**src/rtl/formula_loader_pkg.sv**
```systemverilog
// Shared formula types for the solver's formula interface, plus loader FSM states.
// Literal = {variable index, polarity}; unused slots are kept zero.
package common;
  localparam int number_literal    = 5;
  localparam int number_clauses    = 10;
  localparam int width_litarray    = 2;
  localparam int width_clausearray = 3;

  typedef struct packed {
    logic [width_litarray:0] num;
    logic                    val;
  } lit;

  typedef lit [number_literal-1:0] lit_array;

  typedef struct packed {
    lit_array                lits;
    logic [width_litarray:0] len;
  } clause;

  typedef clause [number_clauses-1:0] clause_array;

  typedef struct packed {
    clause_array                clauses;
    logic [width_clausearray:0] len;
  } formula;

  localparam formula zero_formula = '0;

  typedef enum logic [1:0] {S_COLLECT, S_DRAIN, S_DONE} loader_state_t;

  function automatic logic lit_legal(input logic [width_litarray:0] num);
    return (num != '0) && (32'(num) <= number_literal);
  endfunction
endpackage

```
**src/rtl/formula_loader.sv**
```systemverilog
// Assembles a literal-serial stream into one packed formula; f_valid rises 1 cycle after the last beat.
// in_ready drops while a finished formula waits for f_ready; malformed formulas are drained and pulse err.
module formula_loader
  import common::*;
#(
  parameter int NUM_CLAUSES  = number_clauses,
  parameter int NUM_LITERALS = number_literal
) (
  input  logic                    clk,
  input  logic                    rst_n,
  input  logic                    in_valid,
  output logic                    in_ready,
  input  logic [width_litarray:0] in_num,
  input  logic                    in_val,
  input  logic                    in_last_lit,
  input  logic                    in_last_clause,
  output logic                    f_valid,
  input  logic                    f_ready,
  output formula                  f_out,
  output logic                    err
);
  localparam logic [width_litarray:0]    LIT_MAX = NUM_LITERALS[width_litarray:0];
  localparam logic [width_clausearray:0] CLS_MAX = NUM_CLAUSES[width_clausearray:0];

  loader_state_t              state;
  loader_state_t              state_nx;
  logic [width_litarray:0]    lit_idx;
  logic [width_clausearray:0] cls_idx;
  logic                       accept;
  logic                       beat_end;
  logic                       beat_bad;
  logic                       do_write;
  logic                       do_clear;
  logic                       err_nx;

  assign in_ready = (state != S_DONE);
  assign accept   = in_valid && in_ready;
  assign beat_end = in_last_lit && in_last_clause;
  // Overflow is caught here, before any counter could increment past its slot range.
  assign beat_bad = !lit_legal(in_num) || (lit_idx == LIT_MAX) || (cls_idx == CLS_MAX);

  always_comb begin
    state_nx = state;
    do_write = 1'b0;
    do_clear = 1'b0;
    err_nx   = 1'b0;
    case (state)
      S_COLLECT: begin
        if (accept) begin
          if (beat_bad) begin
            if (beat_end) begin
              err_nx   = 1'b1;
              do_clear = 1'b1;
            end else begin
              state_nx = S_DRAIN;
            end
          end else begin
            do_write = 1'b1;
            if (beat_end) state_nx = S_DONE;
          end
        end
      end
      S_DRAIN: begin
        if (accept && beat_end) begin
          err_nx   = 1'b1;
          do_clear = 1'b1;
          state_nx = S_COLLECT;
        end
      end
      S_DONE: begin
        if (f_valid && f_ready) begin
          do_clear = 1'b1;
          state_nx = S_COLLECT;
        end
      end
      default: begin
        do_clear = 1'b1;
        state_nx = S_COLLECT;
      end
    endcase
  end

  always_ff @(posedge clk) begin
    if (!rst_n) begin
      state   <= S_COLLECT;
      f_out   <= zero_formula;
      f_valid <= 1'b0;
      err     <= 1'b0;
      lit_idx <= '0;
      cls_idx <= '0;
    end else begin
      state   <= state_nx;
      f_valid <= (state_nx == S_DONE);
      err     <= err_nx;
      if (do_clear) begin
        f_out   <= zero_formula;
        lit_idx <= '0;
        cls_idx <= '0;
      end else if (do_write) begin
        f_out.clauses[cls_idx].lits[lit_idx] <= '{num: in_num, val: in_val};
        f_out.clauses[cls_idx].len           <= lit_idx + 1'b1;
        if (in_last_lit) begin
          lit_idx   <= '0;
          cls_idx   <= cls_idx + 1'b1;
          f_out.len <= cls_idx + 1'b1;
        end else begin
          lit_idx <= lit_idx + 1'b1;
        end
      end
    end
  end
endmodule

```
**config.mk**
```make
export PLATFORM = ihp-sg13g2
export DESIGN_NAME = formula_loader
export DESIGN_NICKNAME = d
export VERILOG_FILES = /design/src/rtl/formula_loader_pkg.sv /design/src/rtl/formula_loader.sv
export SDC_FILE = /design/constraint.sdc
export NUM_CORES = 1
export LEC_CHECK = 0
export BUFFER_PORTS_ARGS = -buffer_cell sg13g2_buf_4
export CAP_MARGIN = 20
export CORE_MARGIN = 22
export CORE_UTILIZATION = 30
export CTS_BUF_LIST = sg13g2_buf_4 sg13g2_buf_8 sg13g2_buf_16
export DETAILED_ROUTE_END_ITERATION = 8
export PLACE_DENSITY = 0.54
export SYNTH_ARGS = -nofsm -noshare
export SYNTH_HDL_FRONTEND = slang
export SYNTH_SLANG_ARGS = --single-unit
```
**constraint.sdc**
```tcl
create_clock -name clk -period 3.5 [get_ports clk]
set_clock_uncertainty 0.2 [all_clocks]
set_input_delay 0.35 -clock clk [delete_from_list [all_inputs] [get_ports clk]]
set_output_delay 0.35 -clock clk [all_outputs]
set_load 0.02 [all_outputs]
```
==> results of run 1 <==
[kinds of logic after synthesis]
| kind of cell | Yosys count |
|---|---|
| flip-flops | 240 |
| AND/OR/NAND/NOR | 582 |
| XOR/XNOR | 4 |
| multiplexers | 35 |
| AO/OA/AOI/OAI | 189 |
| other | 1 |
| buffers and inverters | 95 |
[final timing paths]
kind / cells after the start / from / slack, ps / endpoint
worst min register to register: 2 / f_out[72] / 100 / f_out[72]
worst max register to register: 6 / cls_idx[0] / 1280 / f_out[83]
worst max-delay path: 6 / cls_idx[0] / 1280 / f_out[83]
worst min-delay path: 3 / in_valid / 80 / state[0]
[stage by stage]
stage / util / cells / area (um^2) / setup WS, ps
5_1_grt: 0.398 / 1674 / 27300 / 1100
3_3_place_gp: 0.374 / 1632 / 25600 / 1200
6_report: 0.398 / 1674 / 27300 / 1280
3_5_place_dp: 0.374 / 1632 / 25600 / 1120
2_1_floorplan: - / 1385 / 22500 / 1800
4_1_cts: 0.398 / 1674 / 27300 / 1250
[layout by cell type, fill, tap and decap left out, types with 4 or more instances in the layout]
| cell | count |
|---|---|
| nor2_1 | 24 |
| a21oi_2 | 10 |
| and3_1 | 7 |
| nand3_1 | 10 |
| inv_1 | 4 |
| nor4_2 | 16 |
| mux2_1 | 35 |
| nand2b_1 | 190 |
| nor3_1 | 21 |
| or2_1 | 9 |
| nor3_2 | 33 |
| a21oi_1 | 176 |
| nand2_1 | 198 |
| nand4_1 | 13 |
| buf_1 | 91 |
| dfrbpq_1 | 240 |
| tiehi | 240 |
| and2_1 | 36 |
| nand3b_1 | 6 |
| buf_16 | 32 |
| buf_8 | 9 |
| nor2b_1 | 13 |
| buf_4 | 246 |
[critical path, stage by stage (launching register included)]
cell and delay, ps:
dfrbpq_1 240, buf_1 180, nor2b_2 190, nand4_1 420
nor3_1 600, nand2_1 140, a21oi_1 100
[cell usage after synthesis, drive strengths merged]
cell | count | area [um^2]
or3 | 2 | 25.4
xor2 | 2 | 29.0
nand2b | 190 | 1720
nand3 | 10 | 90.7
nand3b | 6 | 76.2
nor2 | 26 | 196
nand4 | 13 | 142
dfrbpq | 240 | 11800
and3 | 7 | 88.9
nand2 | 198 | 1440
mux2 | 35 | 635
or2 | 9 | 81.6
nor3 | 54 | 729
a21oi | 186 | 1740
and2 | 36 | 327
buf | 91 | 1120
or4 | 1 | 14.5
o21ai | 2 | 18.1
xnor2 | 2 | 29.0
nor4 | 16 | 348
inv | 4 | 21.8
nor2b | 14 | 131
tiehi | 1 | 7.26
a21o | 1 | 12.7
[layer usage]
layer   GRT usage  routed length (um)
Metal4          0                 504
Metal5          0                   0
Metal2      0.168               27300
Metal3      0.122               24300
[power by group through the flow]
stage	Sequential, mW	Clock [mW]	Combinational (mW)
6_report	3.74	2.34	0.206
5_1_grt	3.73	2.48	0.234
4_1_cts	3.73	2.39	0.207
3_5_place_dp	3.77	0	0.205
3_3_place_gp	3.77	0	0.205
2_1_floorplan	3.77	0	0.159
[cell type report]
cell class,count,share of cell area
sequential,240,0.430
multi-input combinational,810,0.288
timing repair buffer,339,0.156
tie,240,0.0638
clock buffer,41,0.0609
inverter,4,0.000797
[flip-flops by register name, summed over array words and instances (netlist names)]
| name | flops |
|---|---|
| f_out | 230 |
| err | 1 |
| state | 2 |
| lit_idx | 3 |
| cls_idx | 4 |
==> flow_metrics.tcl, run 1 <==
set metrics [dict create \
    required_ps 3460 \
    ys_types 32 \
    p_int_mw 5.29 \
    area_growth_pct 31.5 \
    ant_nets 0 \
    post_cts_resize_count 0 \
    worstPathMaxFanout 8 \
    crit_type "flip-flop to flip-flop" \
    finalPower_mw 6.28 \
    end_kind "flip-flop" \
    worst_slew_pin_slew_ps 643 \
    fmax_mhz 451 \
    syn_area_um2 20800 \
    worstPathArrival_ps 2180 \
    vias_per_cell 5.33 \
    yosys.area_share.xor_xnor 0.00279 \
    final.period_utilization 0.634 \
    drt_iter0_drc 399 \
    run_status "complete, no violations" \
    totalWireLength_mm 52.1 \
    ys_ff_latch 240 \
    antenna_found_initial 0 \
    swShare 0.157 \
    drv_slew 0 \
    synthCells 1146 \
    p_seq_frac 0.595 \
    tritoncts "done" \
    cts_setup_buffers 0 \
    drcViolationCount 0 \
    netSwitchingPower_mw 0.983 \
    overflow 0 \
    multi_input_area_um2 7880 \
    rows 69 \
    synth_comb_area_leader "simple AND/OR/NAND/NOR gates" \
    drv_cap 0 \
    setup_viol 0 \
    clockPowerShare 0.372 \
    insertion_delay_ps 290 \
    vdd_drop_max_mv 9.00 \
    gp_congestion 0.540 \
    die_h_um 307 \
    p_per_area_nw_per_um2 230 \
    core_area_um2 68600 \
    hold_viol 0 \
    cts_buffers 39 \
    drive_gt1_frac 0.209 \
    hold_buffers 1 \
    dieArea_um2 94400 \
    clockBufferDepth 3 \
    holdWs_ps 80.2 \
    synth-simple-area-share 0.260 \
    fanout_violations 0 \
    synth_warnings 1 \
    fin_crit_ps 2220 \
    track_usage 0.0712 \
    ys_seq_area_frac 0.566 \
    start_util 0.303 \
    fillCellCount 4246 \
    rsz0062_at_grt "false" \
    hold_path_class "input pin to flip-flop" \
    final-seq-area_um2 11800 \
    clk_pin_slew_worst_paths_ps 30 \
    power_frac_comb 0.033 \
    synth_compound_area_frac 0.0853 \
    io_buffers 246 \
    synth.mux.area_fraction 0.0306 \
    grt_max_degree 9 \
    clkSinkCount 240 \
    p_leak_nw 2740 \
    die_x_um 307 \
    io_pins 247 \
    grt_pass1_wl_mm 75.1 \
    num_vias 8925 \
    relSlewSlack 0.744 \
    n_tap_cell 0 \
    cp-start-kind "flip-flop" \
    timing.setup.tns_ps 0 \
    avgSynthCellArea_um2 18.1 \
    first_global_vias 9520 \
    h-tree-depth 3 \
    drtPass1Iterations 4 \
    wl_per_cell_um 31.1 \
    post-dp-hpwl_mm 41.6 \
    final_nets 1684 \
    root_buffer "buf_8" \
    insertedDiodeCount 0 \
]
Note: power is estimated with default switching activity, not from simulation.
==> run 2: changes to the inputs <==
Clock period 3.5 ns to 2.05 ns, I/O delays scaled along.
==> run 2 against run 1 <==
Setup slack worse by 1200 ps. First-iteration DRC count is 17% lower. Clock power is 71% higher. Critical path type is now input pin to flip-flop. Die area stayed put. Count of clock-buffer cells in the layout stayed put. Combinational power is 82% higher. Sequential power is 71% higher. Register-to-register slack worse by 1200 ps. Wire length is 0.50% higher.
==> flow_metrics.tcl, run 2 (synthesis gave the netlist of run 1 again) <==
set metrics [dict create \
    run_status "complete, no violations" \
    cp-start-kind "input pin" \
    vias_per_cell 5.28 \
    required_ps 2010 \
    top_register "f_out" \
    area_growth_pct 33.8 \
    setup_viol 0 \
    p_per_area_nw_per_um2 387 \
    rrSetupSlack_ps 130 \
    fin_crit_ps 1920 \
    r2r_start "lit_idx[0]" \
    io_pins 247 \
    overflow 0 \
    drt_iter0_drc 330 \
    path_cells "dlygate4sd3_1, buf_4, or3_1, and2_1, nand4_1, a21o_2, buf_2, buf_2, buf_1, a21oi_1" \
    cp_top_family "buffers and inverters" \
    insertion_delay_ps 290 \
    io_buffers 246 \
    totalWireLength_mm 52.4 \
    h-tree-depth 3 \
    core_area_um2 68600 \
    drv_slew 0 \
    ant_nets 0 \
    drtPass1Iterations 4 \
    clk_pin_slew_worst_paths_ps 30 \
    rows 69 \
    fin_util 0.405 \
    final_common_cell "buf_4" \
    end_kind "flip-flop" \
    cp_num_cells 10 \
    clockBufferDepth 3 \
    worstSetupStartpoint "in_num[1]" \
    track_usage 0.0712 \
    antenna_found_initial 0 \
    grt_pass1_wl_mm 75.8 \
    final_cell_area_um2 27800 \
    cp_common_cell "buf_2" \
    finalPower_mw 10.8 \
    dpl_cell_area_um2 25900 \
    die_h_um 307 \
    fmax_mhz 520 \
    tritoncts "done" \
    clkSinkCount 240 \
    worst_slew_pin_slew_ps 437 \
    hold_path_class "input pin to flip-flop" \
    reg2reg_depth 7 \
    n_tap_cell 0 \
    p_leak_nw 2720 \
    endpoint "f_out[129]" \
    cts_buffers 39 \
    drcViolationCount 0 \
    final_nets 1726 \
    num_vias 9061 \
    hold_viol 0 \
    crit_type "input pin to flip-flop" \
    relSlewSlack 0.826 \
    gp_congestion 0.539 \
    post-dp-hpwl_mm 41.9 \
    drive_gt1_frac 0.217 \
    most-common-layout-cells "249 x buf_4, 240 x dfrbpq_1, 240 x tiehi" \
    fanout_violations 0 \
    drv_cap 0 \
    cpPeakStageDelay_ps 360 \
    top_regs "f_out (230), cls_idx (4), lit_idx (3)" \
    vdd_drop_max_mv 17.8 \
    crit_slowest_cell "dlygate4sd3_1" \
    insertedDiodeCount 0 \
    final.period_utilization 0.939 \
    setup_slack_ps 126 \
    first_global_vias 9591 \
    critPathBufInv 5 \
    worstPathMaxFanout 8 \
    worstPathArrival_ps 1880 \
    r2r_end "f_out[129]" \
    start_util 0.303 \
    grt_max_degree 9 \
    wl_per_cell_um 30.5 \
    die_x_um 307 \
    dp_slack_ps 129 \
    dieArea_um2 94400 \
    root_buffer "buf_8" \
    fillCellCount 4220 \
    timing.setup.tns_ps 0 \
    largest_register_ffs 230 \
]
[run 2: layer usage]
metal   routed length [um]  global-route usage
Metal5                   0                   0
Metal4                 529                   0
Metal3               24100               0.119
Metal2               27700               0.171
[run 2: final cells by class]
cell class	count	area (um^2)	share of cell area
Sequential cell	240	11800	0.423
Multi-Input combinational cell	810	7880	0.283
Timing Repair Buffer	381	4740	0.171
Tie cell	240	1740	0.0626
Clock buffer	41	1660	0.0598
Inverter	4	21.8	0.000783
[run 2: worst register-to-register path: cells and delay by family (launching register included)]
family,cells,stage delay (ps)
AOI/OAI and AO/OA,1,70
buffers and inverters,2,360
DFF,1,250
and+or+nand+nor,4,920
[run 2: power by group]
part	switching (mW)	internal, mW
Combinational	0.274	0.0991
Clock	1.42	2.59
Sequential	0.00851	6.37
[run 2: stage by stage]
step                hold slack [ps]  instances
CTS                            10.8       1710
global placement               92.5       1662
global route                   41.0       1716
detailed placement             95.5       1662
floorplan                      90.6       1385
finish                         39.5       1716
[run 2: timing repair]
| item | CTS | global route |
|---|---|---|
| endpoints found under the hold margin | 18 | 0 |
| gates resized for setup | 0 | 2 |
| endpoints found under the setup margin | 0 | 51 |
| hold buffers | 7 | 0 |
| setup buffers | 0 | 6 |
[run 2: worst min-delay path by stage]
stage / start / endpoint / depth (start not counted)
4_1_cts: in_last_clause / err / 4
6_report: in_last_clause / err / 4
3_3_place_gp: f_out[158] / f_out[158] / 2
5_1_grt: in_last_clause / err / 4
3_5_place_dp: f_out[85] / f_out[85] / 2
2_1_floorplan: rst_n / state[1] / 2
==> run 3: changes to the inputs <==
Settings changed: PLACE_DENSITY 0.54 to not set, PLACE_DENSITY_LB_ADDON set to 0.05.
==> run 3 against run 2 <==
Clock power is essentially flat. Register-to-register slack gained 50 ps. Critical path depth shrank 1. Hold slack lost 1.7 ps. Sequential cell count is the same. Setup slack lost 23 ps. Combinational power grew 4%. Count of clock-buffer cells in the layout is the same. Largest cell class unchanged. Largest power group unchanged. Highest routed layer unchanged.
==> flow_metrics.tcl, run 3 (synthesis gave the netlist of run 1 again) <==
set metrics [dict create \
    run_status "complete, no violations" \
    drv_slew 0 \
    fin_crit_ps 1950 \
    wl_metal2_mm 27.4 \
    overflow 0 \
    final-seq-area_um2 11800 \
    p_seq_frac 0.591 \
    most-common-layout-cells "251 x buf_4, 240 x dfrbpq_1, 240 x tiehi" \
    rows 69 \
    hold_viol 0 \
    cpPeakStageDelay_ps 370 \
    wl_per_cell_um 31.1 \
    cts_buffers 39 \
    final_nets 1730 \
    drv_cap 0 \
    grt_max_degree 9 \
    cp-start-kind "input pin" \
    antenna_found_initial 0 \
    path_cells "dlygate4sd3_1, buf_4, or3_1, nand2_1, buf_4, buf_2, nor3_2, nand2b_1, a21oi_1" \
    insertion_delay_ps 290 \
    n_tap_cell 0 \
    vias_per_cell 5.23 \
    core_area_um2 68600 \
    drt_iter0_drc 391 \
    fmax_mhz 514 \
    top_register "f_out" \
    crit_slowest_cell "dlygate4sd3_1" \
    h-tree-depth 3 \
    top_regs "f_out (230), cls_idx (4), lit_idx (3)" \
    die_x_um 307 \
    swShare 0.159 \
    p_per_area_nw_per_um2 387 \
    post-dp-hpwl_mm 42.9 \
    rsz0062_at_grt "false" \
    dpl.cell_count 1667 \
    drive_gt1_frac 0.217 \
    insertedDiodeCount 0 \
    area_growth_pct 34.1 \
    fin_util 0.406 \
    fillCellCount 4278 \
    clk_pin_slew_worst_paths_ps 20 \
    io_pins 247 \
    end_kind "flip-flop" \
    worstPathArrival_ps 1910 \
    root_buffer "buf_8" \
    clockPowerShare 0.373 \
    totalWireLength_mm 53.5 \
    netSwitchingPower_mw 1.72 \
    crit_type "input pin to flip-flop" \
    start_util 0.303 \
    p_leak_nw 2700 \
    io_buffers 246 \
    fanout_violations 0 \
    drcViolationCount 0 \
    first_global_vias 9824 \
    finalPower_mw 10.8 \
    worstPathMaxFanout 8 \
    die_h_um 307 \
    required_ps 2010 \
    vdd_drop_max_mv 19.3 \
    final.period_utilization 0.950 \
    cp_common_cell "buf_4" \
    hold_path_class "input pin to flip-flop" \
    p_int_mw 9.06 \
    relSlewSlack 0.829 \
    drtPass1Iterations 4 \
    metal3_length_mm 25.8 \
    num_vias 8990 \
    timing.setup.tns_ps 0 \
    clkSinkCount 240 \
    power_frac_comb 0.036 \
    multi_input_area_um2 7880 \
    setup_viol 0 \
    clockBufferDepth 3 \
    routed-wl-metal4_um 280 \
    worst_slew_pin_slew_ps 429 \
    ant_nets 0 \
    grt_pass1_wl_mm 77.4 \
    tritoncts "done" \
    final_common_cell "buf_4" \
    final_cells 1720 \
    gp_congestion 0.531 \
    dieArea_um2 94400 \
    track_usage 0.0734 \
    largest_register_ffs 230 \
]
==> run 3: cell types whose count changed in the layout (fill, tap and decap cells not counted) <==
cell   change
buf_1      +2
buf_4      +2
buf_8      +1
buf_2      -1
==> run 3: what timing repair did <==
item,in CTS,in global routing
resized for setup,0,1
setup buffers,0,5
hold endpoints to repair,20,0
hold buffers,7,0
setup endpoints to repair,0,27
==> run 3: power groups by stage <==
stage	sequential, mW	clock, mW	combinational (mW)
4_1_cts	6.37	4.09	0.391
3_5_place_dp	6.43	0	0.382
6_report	6.38	4.02	0.388
5_1_grt	6.37	4.27	0.442
2_1_floorplan	6.43	0	0.271
3_3_place_gp	6.43	0	0.381
==> run 3: metal layers <==
layer | global-route usage | vias up | part of all wire
Metal2 | 0.169 | 4060 | 0.51
Metal3 | 0.129 | 36 | 0.48
Metal1 | - | 4894 | -
Metal5 | 0 | - | 0
Metal4 | 0 | 0 | 0.0052
==> run 3: final cells by class <==
cell class / instances / share of cell area
flip-flops and latches: 240 / 0.422
multi-input cells: 810 / 0.283
repair buffers: 385 / 0.172
tie cells: 240 / 0.0625
clock buffers: 41 / 0.0597
inverters: 4 / 0.000781
==> run 3: worst paths after layout <==
| path | start | to | slack [ps] | cells past startpoint |
|---|---|---|---|---|
| max | in_num[0] | f_out[136] | 100 | 9 |
| min | in_num[2] | f_out[141] | 40 | 4 |
| max reg2reg | cls_idx[0] | f_out[225] | 180 | 6 |
| min reg2reg | f_out[230] | f_out[230] | 100 | 2 |
==> run 3: worst max-delay path, delay by kind of cell <==
family          cells  cell delay, ps
simple gates        4             810
buf+inv             4             820
compound gates      1              70
==> run 3: metrics by stage <==
stage	setup WS (ps)	hold WS (ps)	area, um^2
after floorplan	484	90.6	22500
after global placement	111	89.8	26000
after detailed placement	82.8	91.4	26000
after CTS	8.23	12.5	27800
after global routing	4.24	6.77	27900
final	103	37.7	27900
